### config.mk
export PLATFORM = ihp-sg13g2
export DESIGN_NAME = romulus_rho_stream
export DESIGN_NICKNAME = d
export VERILOG_FILES = /design/src/rtl/romulus_stream_pkg.sv /design/src/rtl/romulus_rho_slice.sv /design/src/rtl/romulus_rho_stream.sv
export SDC_FILE = /design/constraint.sdc
export NUM_CORES = 1
export LEC_CHECK = 0
export ABC_AREA = 1
export BUFFER_PORTS_ARGS = -buffer_cell sg13g2_buf_2
export CAP_MARGIN = 0
export CORE_AREA = 20 20 249 184
export CTS_BUF_LIST = sg13g2_buf_2
export CTS_CLUSTER_DIAMETER = 60
export DETAILED_ROUTE_END_ITERATION = 8
export DIE_AREA = 0 0 269 204
export PLACE_DENSITY = 0.72
export SYNTH_ARGS = -nofsm -noshare
export SYNTH_HDL_FRONTEND = slang
export SYNTH_SLANG_ARGS = --single-unit
### constraint.sdc
create_clock -name clk -period 3.85 [get_ports clk]
set_input_delay 1.155 -clock clk [delete_from_list [all_inputs] [get_ports clk]]
set_output_delay 1.155 -clock clk [all_outputs]
set_load 0.02 [all_outputs]
### src/rtl/romulus_stream_pkg.sv
// Shared definitions for the Romulus streaming state block: mode codes,
// FSM state codes, counter widths and the G byte map used by rho.
package romulus_stream_pkg;

  localparam logic [1:0] MODE_AD  = 2'b00;
  localparam logic [1:0] MODE_ENC = 2'b01;
  localparam logic [1:0] MODE_DEC = 2'b10;
  localparam logic [1:0] MODE_TAG = 2'b11;

  localparam logic [2:0] ST_IDLE = 3'd0;
  localparam logic [2:0] ST_RHO  = 3'd1;
  localparam logic [2:0] ST_PAD  = 3'd2;
  localparam logic [2:0] ST_TBC  = 3'd3;
  localparam logic [2:0] ST_TAG  = 3'd4;

  localparam int DEF_BUSW   = 32;
  localparam int DEF_STATEW = 128;
  localparam int DEF_BEATS  = DEF_STATEW / DEF_BUSW;
  // Block byte count (up to STATEW/8 <= 31) always fits here
  localparam int CNTW       = 5;

  function automatic logic [7:0] gmatrix(input logic [7:0] b);
    return {b[0] ^ b[7], b[7:1]};
  endfunction

endpackage

### src/rtl/romulus_rho_slice.sv
// Combinational per-beat rho: G on the state slice, mode-dependent message,
// byte masking of partial beats and insertion of the pad length byte.
module romulus_rho_slice
  import romulus_stream_pkg::*;
#(
  parameter int BUSW = 32,
  parameter int BW   = $clog2(BUSW/8) + 1
) (
  input  logic [BUSW-1:0] s,
  input  logic [BUSW-1:0] data,
  input  logic            dec,
  input  logic            pad,
  input  logic            last,
  input  logic [BW-1:0]   bytes,
  input  logic            final_beat,
  input  logic [CNTW-1:0] byte_cnt,
  output logic [BUSW-1:0] slice_next,
  output logic [BUSW-1:0] out_word,
  output logic [CNTW-1:0] byte_total
);

  localparam int BPB = BUSW / 8;

  logic [BW-1:0]   nb;
  logic [BUSW-1:0] gs;
  logic [BUSW-1:0] msg;

  // Out-of-range byte counts on a last beat are treated as a full beat
  always_comb begin
    nb = BW'(BPB);
    if (pad)
      nb = '0;
    else if (last && bytes != '0 && bytes <= BW'(BPB))
      nb = bytes;
  end

  always_comb begin
    gs       = '0;
    msg      = '0;
    out_word = '0;
    for (int i = 0; i < BPB; i++)
      gs[BUSW-1-8*i -: 8] = gmatrix(s[BUSW-1-8*i -: 8]);
    for (int i = 0; i < BPB; i++) begin
      if (i < int'(nb)) begin
        out_word[BUSW-1-8*i -: 8] = data[BUSW-1-8*i -: 8] ^ gs[BUSW-1-8*i -: 8];
        msg[BUSW-1-8*i -: 8]      = dec ? out_word[BUSW-1-8*i -: 8] : data[BUSW-1-8*i -: 8];
      end
    end
    byte_total = byte_cnt + CNTW'(nb);
    // A short final beat of the block carries the Romulus length byte
    if (final_beat && nb != BW'(BPB))
      msg[7:0] = 8'(byte_total);
    slice_next = s ^ msg;
  end

endmodule

### src/rtl/romulus_rho_stream.sv
// Romulus streaming state block: rho per bus beat, padding, TBC handoff and
// a registered pdo stage. ROMULUS_TAG_OUT_EN enables the TAG output mode.
module romulus_rho_stream
  import romulus_stream_pkg::*;
#(
  parameter int BUSW   = 32,
  parameter int STATEW = 128
) (
  input  logic                    clk,
  input  logic                    rst_n,
  input  logic                    start,
  input  logic [1:0]              mode,
  input  logic                    clr,
  input  logic [BUSW-1:0]         pdi_data,
  input  logic                    pdi_valid,
  output logic                    pdi_ready,
  input  logic                    pdi_last,
  input  logic [$clog2(BUSW/8):0] pdi_bytes,
  output logic [BUSW-1:0]         pdo_data,
  output logic                    pdo_valid,
  input  logic                    pdo_ready,
  output logic                    tbc_req,
  input  logic                    tbc_done,
  input  logic [STATEW-1:0]       tbc_state_i,
  output logic [STATEW-1:0]       state_o,
  output logic                    busy
);

  localparam int BEATS = STATEW / BUSW;
  localparam int BCW   = (BEATS > 1) ? $clog2(BEATS) : 1;

  logic [2:0]        fsm;
  logic [1:0]        mode_q;
  logic [STATEW-1:0] state;
  logic [BCW-1:0]    beat_cnt;
  logic [CNTW-1:0]   byte_cnt;
  logic [BUSW-1:0]   slice_next;
  logic [BUSW-1:0]   out_word;
  logic [CNTW-1:0]   byte_total;
  logic              final_beat;
  logic              pdo_free;
  logic              accept;

  assign pdo_free   = !pdo_valid || pdo_ready;
  assign pdi_ready  = (fsm == ST_RHO) && pdo_free;
  assign accept     = pdi_valid && pdi_ready;
  assign final_beat = (beat_cnt == BCW'(BEATS-1));
  assign tbc_req    = (fsm == ST_TBC);
  assign busy       = (fsm != ST_IDLE);
  assign state_o    = state;

  romulus_rho_slice #(.BUSW(BUSW)) u_slice (
    .s          (state[STATEW-1 -: BUSW]),
    .data       (pdi_data),
    .dec        (mode_q == MODE_DEC),
    .pad        (fsm == ST_PAD),
    .last       (pdi_last),
    .bytes      (pdi_bytes),
    .final_beat (final_beat),
    .byte_cnt   (byte_cnt),
    .slice_next (slice_next),
    .out_word   (out_word),
    .byte_total (byte_total)
  );

`ifdef ROMULUS_TAG_OUT_EN
  logic [BUSW-1:0] tag_word;

  always_comb begin
    tag_word = '0;
    for (int i = 0; i < BUSW/8; i++)
      tag_word[BUSW-1-8*i -: 8] = gmatrix(state[STATEW-1-8*i -: 8]);
  end
`endif

  // The state rotates one slice per beat so it is realigned after BEATS beats
  always_ff @(posedge clk or negedge rst_n) begin
    if (!rst_n) begin
      fsm      <= ST_IDLE;
      mode_q   <= MODE_AD;
      state    <= '0;
      beat_cnt <= '0;
      byte_cnt <= '0;
    end else begin
      case (fsm)
        ST_IDLE: begin
          if (clr)
            state <= '0;
          if (start) begin
            mode_q <= mode;
`ifdef ROMULUS_TAG_OUT_EN
            fsm <= (mode == MODE_TAG) ? ST_TAG : ST_RHO;
`else
            fsm <= ST_RHO;
`endif
          end
        end
        ST_RHO: begin
          if (accept) begin
            state    <= {state[STATEW-BUSW-1:0], slice_next};
            byte_cnt <= byte_total;
            if (final_beat) begin
              fsm      <= ST_TBC;
              beat_cnt <= '0;
              byte_cnt <= '0;
            end else begin
              beat_cnt <= beat_cnt + BCW'(1);
              if (pdi_last)
                fsm <= ST_PAD;
            end
          end
        end
        ST_PAD: begin
          state <= {state[STATEW-BUSW-1:0], slice_next};
          if (final_beat) begin
            fsm      <= ST_TBC;
            beat_cnt <= '0;
            byte_cnt <= '0;
          end else begin
            beat_cnt <= beat_cnt + BCW'(1);
          end
        end
        ST_TBC: begin
          if (tbc_done) begin
            state <= tbc_state_i;
            fsm   <= ST_IDLE;
          end
        end
`ifdef ROMULUS_TAG_OUT_EN
        ST_TAG: begin
          if (pdo_free) begin
            state <= {state[STATEW-BUSW-1:0], state[STATEW-1 -: BUSW]};
            if (final_beat) begin
              fsm      <= ST_IDLE;
              beat_cnt <= '0;
            end else begin
              beat_cnt <= beat_cnt + BCW'(1);
            end
          end
        end
`endif
        default: fsm <= ST_IDLE;
      endcase
    end
  end

  // A new beat replaces a draining one in the same cycle, so no bubble
  always_ff @(posedge clk or negedge rst_n) begin
    if (!rst_n) begin
      pdo_valid <= 1'b0;
      pdo_data  <= '0;
    end else if (accept && (mode_q == MODE_ENC || mode_q == MODE_DEC)) begin
      pdo_valid <= 1'b1;
      pdo_data  <= out_word;
    end
`ifdef ROMULUS_TAG_OUT_EN
    else if (fsm == ST_TAG && pdo_free) begin
      pdo_valid <= 1'b1;
      pdo_data  <= tag_word;
    end
`endif
    else if (pdo_ready) begin
      pdo_valid <= 1'b0;
    end
  end

endmodule

After elaboration in Yosys (flattened, before gate mapping):

Index checks and enable logic that the tools add are counted.
Widths: inputs -> output; s select.

* register bits after elaboration: 173
* output and inout bits: 164
* logic and storage cells: 91

* add/sub/neg operators: 2
* $lt $le $gt $ge: 5
* equality and inequality tests: 13
* muxes and demuxes: 35
* bitwise operators: 9
* reduce and logical (&&, ||, !) cells: 20

Operator list (number)
* $pmux 128 s4: 1
* $mux 128: 3
* $mux 8: 13
* $xor 32x32->32: 1
* $xor 8x8->8: 4
* $mux 3: 8
* $mux 5: 3
* $pmux 3 s4: 1
* $pmux 5 s2: 1
* $ne 2x2->1 const B: 4
* $eq 3x2->1 const B: 2
* $logic_and 1x1->1: 6
* $lt 1x3->1 const A: 2
* $lt 2x3->1 const A: 2
* $reduce_bool 3->1: 2
* $add 5x3->5: 1
* $reduce_and 5->1: 1
* $eq 2x2->1 const B: 2
* $mux 2: 2
* $pmux 2 s2: 1
* $reduce_and 2->1: 2
* $reduce_and 4->1: 1
* $reduce_bool 2->1: 2
* $reduce_bool 4->1: 1
* other kinds (13): 18

Longest topological paths before layout:

* word-level depth: 11
* gate-level depth with buffers: 16
* mapped depth without buffers: 16

Hierarchy:

Synthesis repeated with hierarchy kept, for this count alone.

* cell total of the unflattened synthesis: 1429
* area, all modules: 20372.0 µm²

By module, submodules not included
* romulus_rho_stream: times used 1, cells an instance 1176, area an instance 17833.7 µm², sequential area each 8426.1 µm²
* romulus_rho_slice: times used 1, cells an instance 253, area an instance 2538.2 µm², sequential area each 0.0 µm²

Worst setup path before layout:

OpenSTA, ideal clock, no wires.

* kind: in2out
* from: in pdo_ready
* to: out pdi_ready
* data arrival time: 1306 ps
* required time: 2695 ps
* path slack: 1389 ps
* stages: 2
* buffers on the path: 0
* cells stage by stage: nor2b_1 > nor2_2

* word-level cells in the longest chain between the ends: 2

RTL lines
* start, declared: line romulus_rho_stream.sv:21 `input logic pdo_ready,`
* $logic_or 1x1->1: line romulus_rho_stream.sv:44 `assign pdo_free = !pdo_valid || pdo_ready;`
* $logic_and 1x1->1: line romulus_rho_stream.sv:45 `assign pdi_ready = (fsm == ST_RHO) && pdo_free;`
* end, declared: line romulus_rho_stream.sv:16 `output logic pdi_ready,`

No other way between the ends.

Final worst setup path:

Same ends and word-level chain as after synthesis.

==> results.md <==
* Status: complete, but fails checks
* Violated checks: fanout limit
* Port bufs at about 340
* Worst-Skew Late Latency at 0.46 ns
* CORE AREA at between 30000 and 40000 um2
* CP Buf/Inv Count at 2
* GP Congestion at about 0.62
* Finished Core Util at 0.554
* Critical Path Fanout Max at 2
* Total CTS buffers at 49
* Largest net degree at the start of global routing at 17
* # DRC at 0
* Slowest library cell on the worst path: buf_2
* Final hold violation count at 0
* Commonest non-fill, non-tap cell in the layout: buf_2
* Global Route Usage Sum at 0.105
* Die Span Y at around 200 um
* Fin crit share at 0.680
* Sequential area share after synthesis at 0.517
* Clk slew on worst S/H paths at ~0.070 ns
* Tmin final at ~2.6 ns
* Hold Path Origin: beat_cnt[1]
* Iter 0 DRT Violations at between 400 and 500
* # clock sinks at about 170
* Fillers at between 2000 and 2500
* Synth Net Count at about 1200
* Antenna-violating nets left at 0
* WL per Instance at 30.3 um
* Slowest stage delay, CP at 0.10 ns
* R2R Setup Slk at about 1.8 ns
* Synth cell types at 27
* Maximum vdd drop at between 6000 and 7000 uV
* Drt pass-1 iters at 5
* Max-slew violations at 0
* Nets at between 1500 and 2000
* Worst rel slew slack at 0.820
* Clk root buf: buf_2
* Clock Path Buffers at 3
* Worst EP arrival at roughly 1.5 ns
* Post-CTS Setup Repair Bufs at 0
* RR Endpoint: state_o[66]
* Cell Rows at 42
* Starting density of the core at 0.449
* Hold bufs inserted after CTS at 0
* Power density over cell area at approximately 450 nW/um2
* Initial antenna violation count at 0
* Final Hold Slack at 0.294 ns
* Synthesis-to-finish area growth at 23.4%
* Final wirelength at 44800 um
* Global-route wire length before repair at between 60000 and 70000 um
* Total number of vias at 8745
* IO Pins at 337
* Synth top area share at 0.517
* Worst Path Required at roughly 2.7 ns
* CTS H-tree depth at 5
* Worst setup EP type: output pin
* Max-fanout violation count at 1
* Max Cap Viol at 0
* Setup TNS at 0 ns
* Well tap count at 0
* Ranking of synthesized cells by area: dfrbpq_1 (52%), a22oi_1 (9.7%), a21oi_1 (8.4%)
* Die area at 54900 um2
* Die X at approximately 270 um
* Synth Register Bits at roughly 170
* Hold path depth at 1
* Setup crit start kind: input pin
* Clock Skew at 0.0404 ns
* Max Fclk at approximately 380 MHz
* RSZ-0062 raised after global routing: no
* Crit-path cells: buf_2 -> nor2b_1 -> nor2_2 -> buf_2
* FF-to-FF Start: fsm[1]
* Total grt overflow at 0
* Most frequent cells in the layout: buf_2 (388), dfrbpq_1 (172), a21oi_1 (151)
* Post-CTS sizing at 0
* Vias in the first global route at 9229
* P_leak at between 1000 and 1500 nW
* Worst Hold End: beat_cnt[1]
* Final setup viols at 0
* Worst min path class: reg -> reg
* CP Class: in -> out
* Worst slew pin tran at 0.451 ns
* TritonCTS clock tree: done
* Vias per cell at 5.92
* Syn avg cell area at 15.9 um2
* # diodes at 0
* Synth area leader: dfrbpq_1
* Fraction of layout cells with a size suffix above 1 at 0.282
* Synth Instances at roughly 1000
* Reg2reg path depth at 14
* Largest delay contributor family on the critical path: buffers and inverters
* Yosys warns at 1
* DP HPWL at approximately 37000 um
* Post-Syn Area at around 16000 um2
* Worst path most repeated cell: buf_2
==> worst max-delay path by stage <==
stage,start,to,cells after the start
after floorplan,pdo_ready,pdi_ready,2
after CTS,pdo_ready,pdi_ready,4
after detailed placement,pdo_ready,state_o[103],14
final,pdo_ready,pdi_ready,4
after global placement,pdo_ready,state_o[103],14
after global routing,pdo_ready,pdi_ready,4
==> state kept, by name, indices dropped and copies added (netlist names) <==
| signal | cells |
|---|---|
| pdo_valid | 1 |
| state_o | 128 |
| byte_cnt | 5 |
| beat_cnt | 2 |
| fsm | 2 |
| mode_q | 2 |
| pdo_data | 32 |
==> where the power goes <==
| group | switching (mW) | internal [mW] |
|---|---|---|
| logic | 2.56 | 1.52 |
| clock network | 0.439 | 0.262 |
| registers | 0.547 | 3.74 |
==> worst register-to-register path, delay by kind of cell, from the launching register on <==
| kind | cells | stage delay, ns |
|---|---|---|
| buffers and inverters | 7 | 0.90 |
| AOI/OAI and AO/OA | 1 | 0.06 |
| DFF | 1 | 0.26 |
| and+or+nand+nor | 6 | 0.67 |
==> synth_stat cells (all sizes together) <==
library cell and n:
nor2b 23, xor2 30, nand2 57, nand3 24, o21ai 76, buf 77
mux2 4, a22oi 146, a21o 2, xnor2 25, nor4 1, dfrbpq 172
inv 88, nor3 8, nor2 120, nand3b 2, nand2b 20, a21oi 151
==> layout make-up <==
class                      count  area [um2]  share of cell area
clock buffer                  49         445              0.0221
clock inverter                12        65.3             0.00325
inverter                      88         504              0.0251
multi-input combinational    689        6660               0.331
sequential                   172        8430               0.419
timing repair buffer         468        4010               0.200
==> metal layers <==
layer,GRT usage,wire length [um]
Metal2,0.234,22100
Metal3,0.189,22100
Metal4,0.000551,546
Metal5,0,9
==> through the flow <==
step,area (um2),worst slack (ns),power [mW],instances
3_5_place_dp,19600,1.07,8.40,1417
3_3_place_gp,19600,1.17,8.30,1417
5_1_grt,20100,1.20,9.67,1478
2_1_floorplan,16300,1.39,6.85,1026
4_1_cts,20100,1.23,9.07,1478
6_report,20100,1.23,9.08,1478
==> cell families after synthesis <==
| kind of cell | synth area share |
|---|---|
| multiplexers | 0.00445 |
| XOR/XNOR | 0.0490 |
| AND/OR/NAND/NOR | 0.129 |
| flip-flops | 0.517 |
| buffers and inverters | 0.0748 |
| AO/OA/AOI/OAI | 0.225 |
No activity file was read; power rests on OpenSTA's default activity.
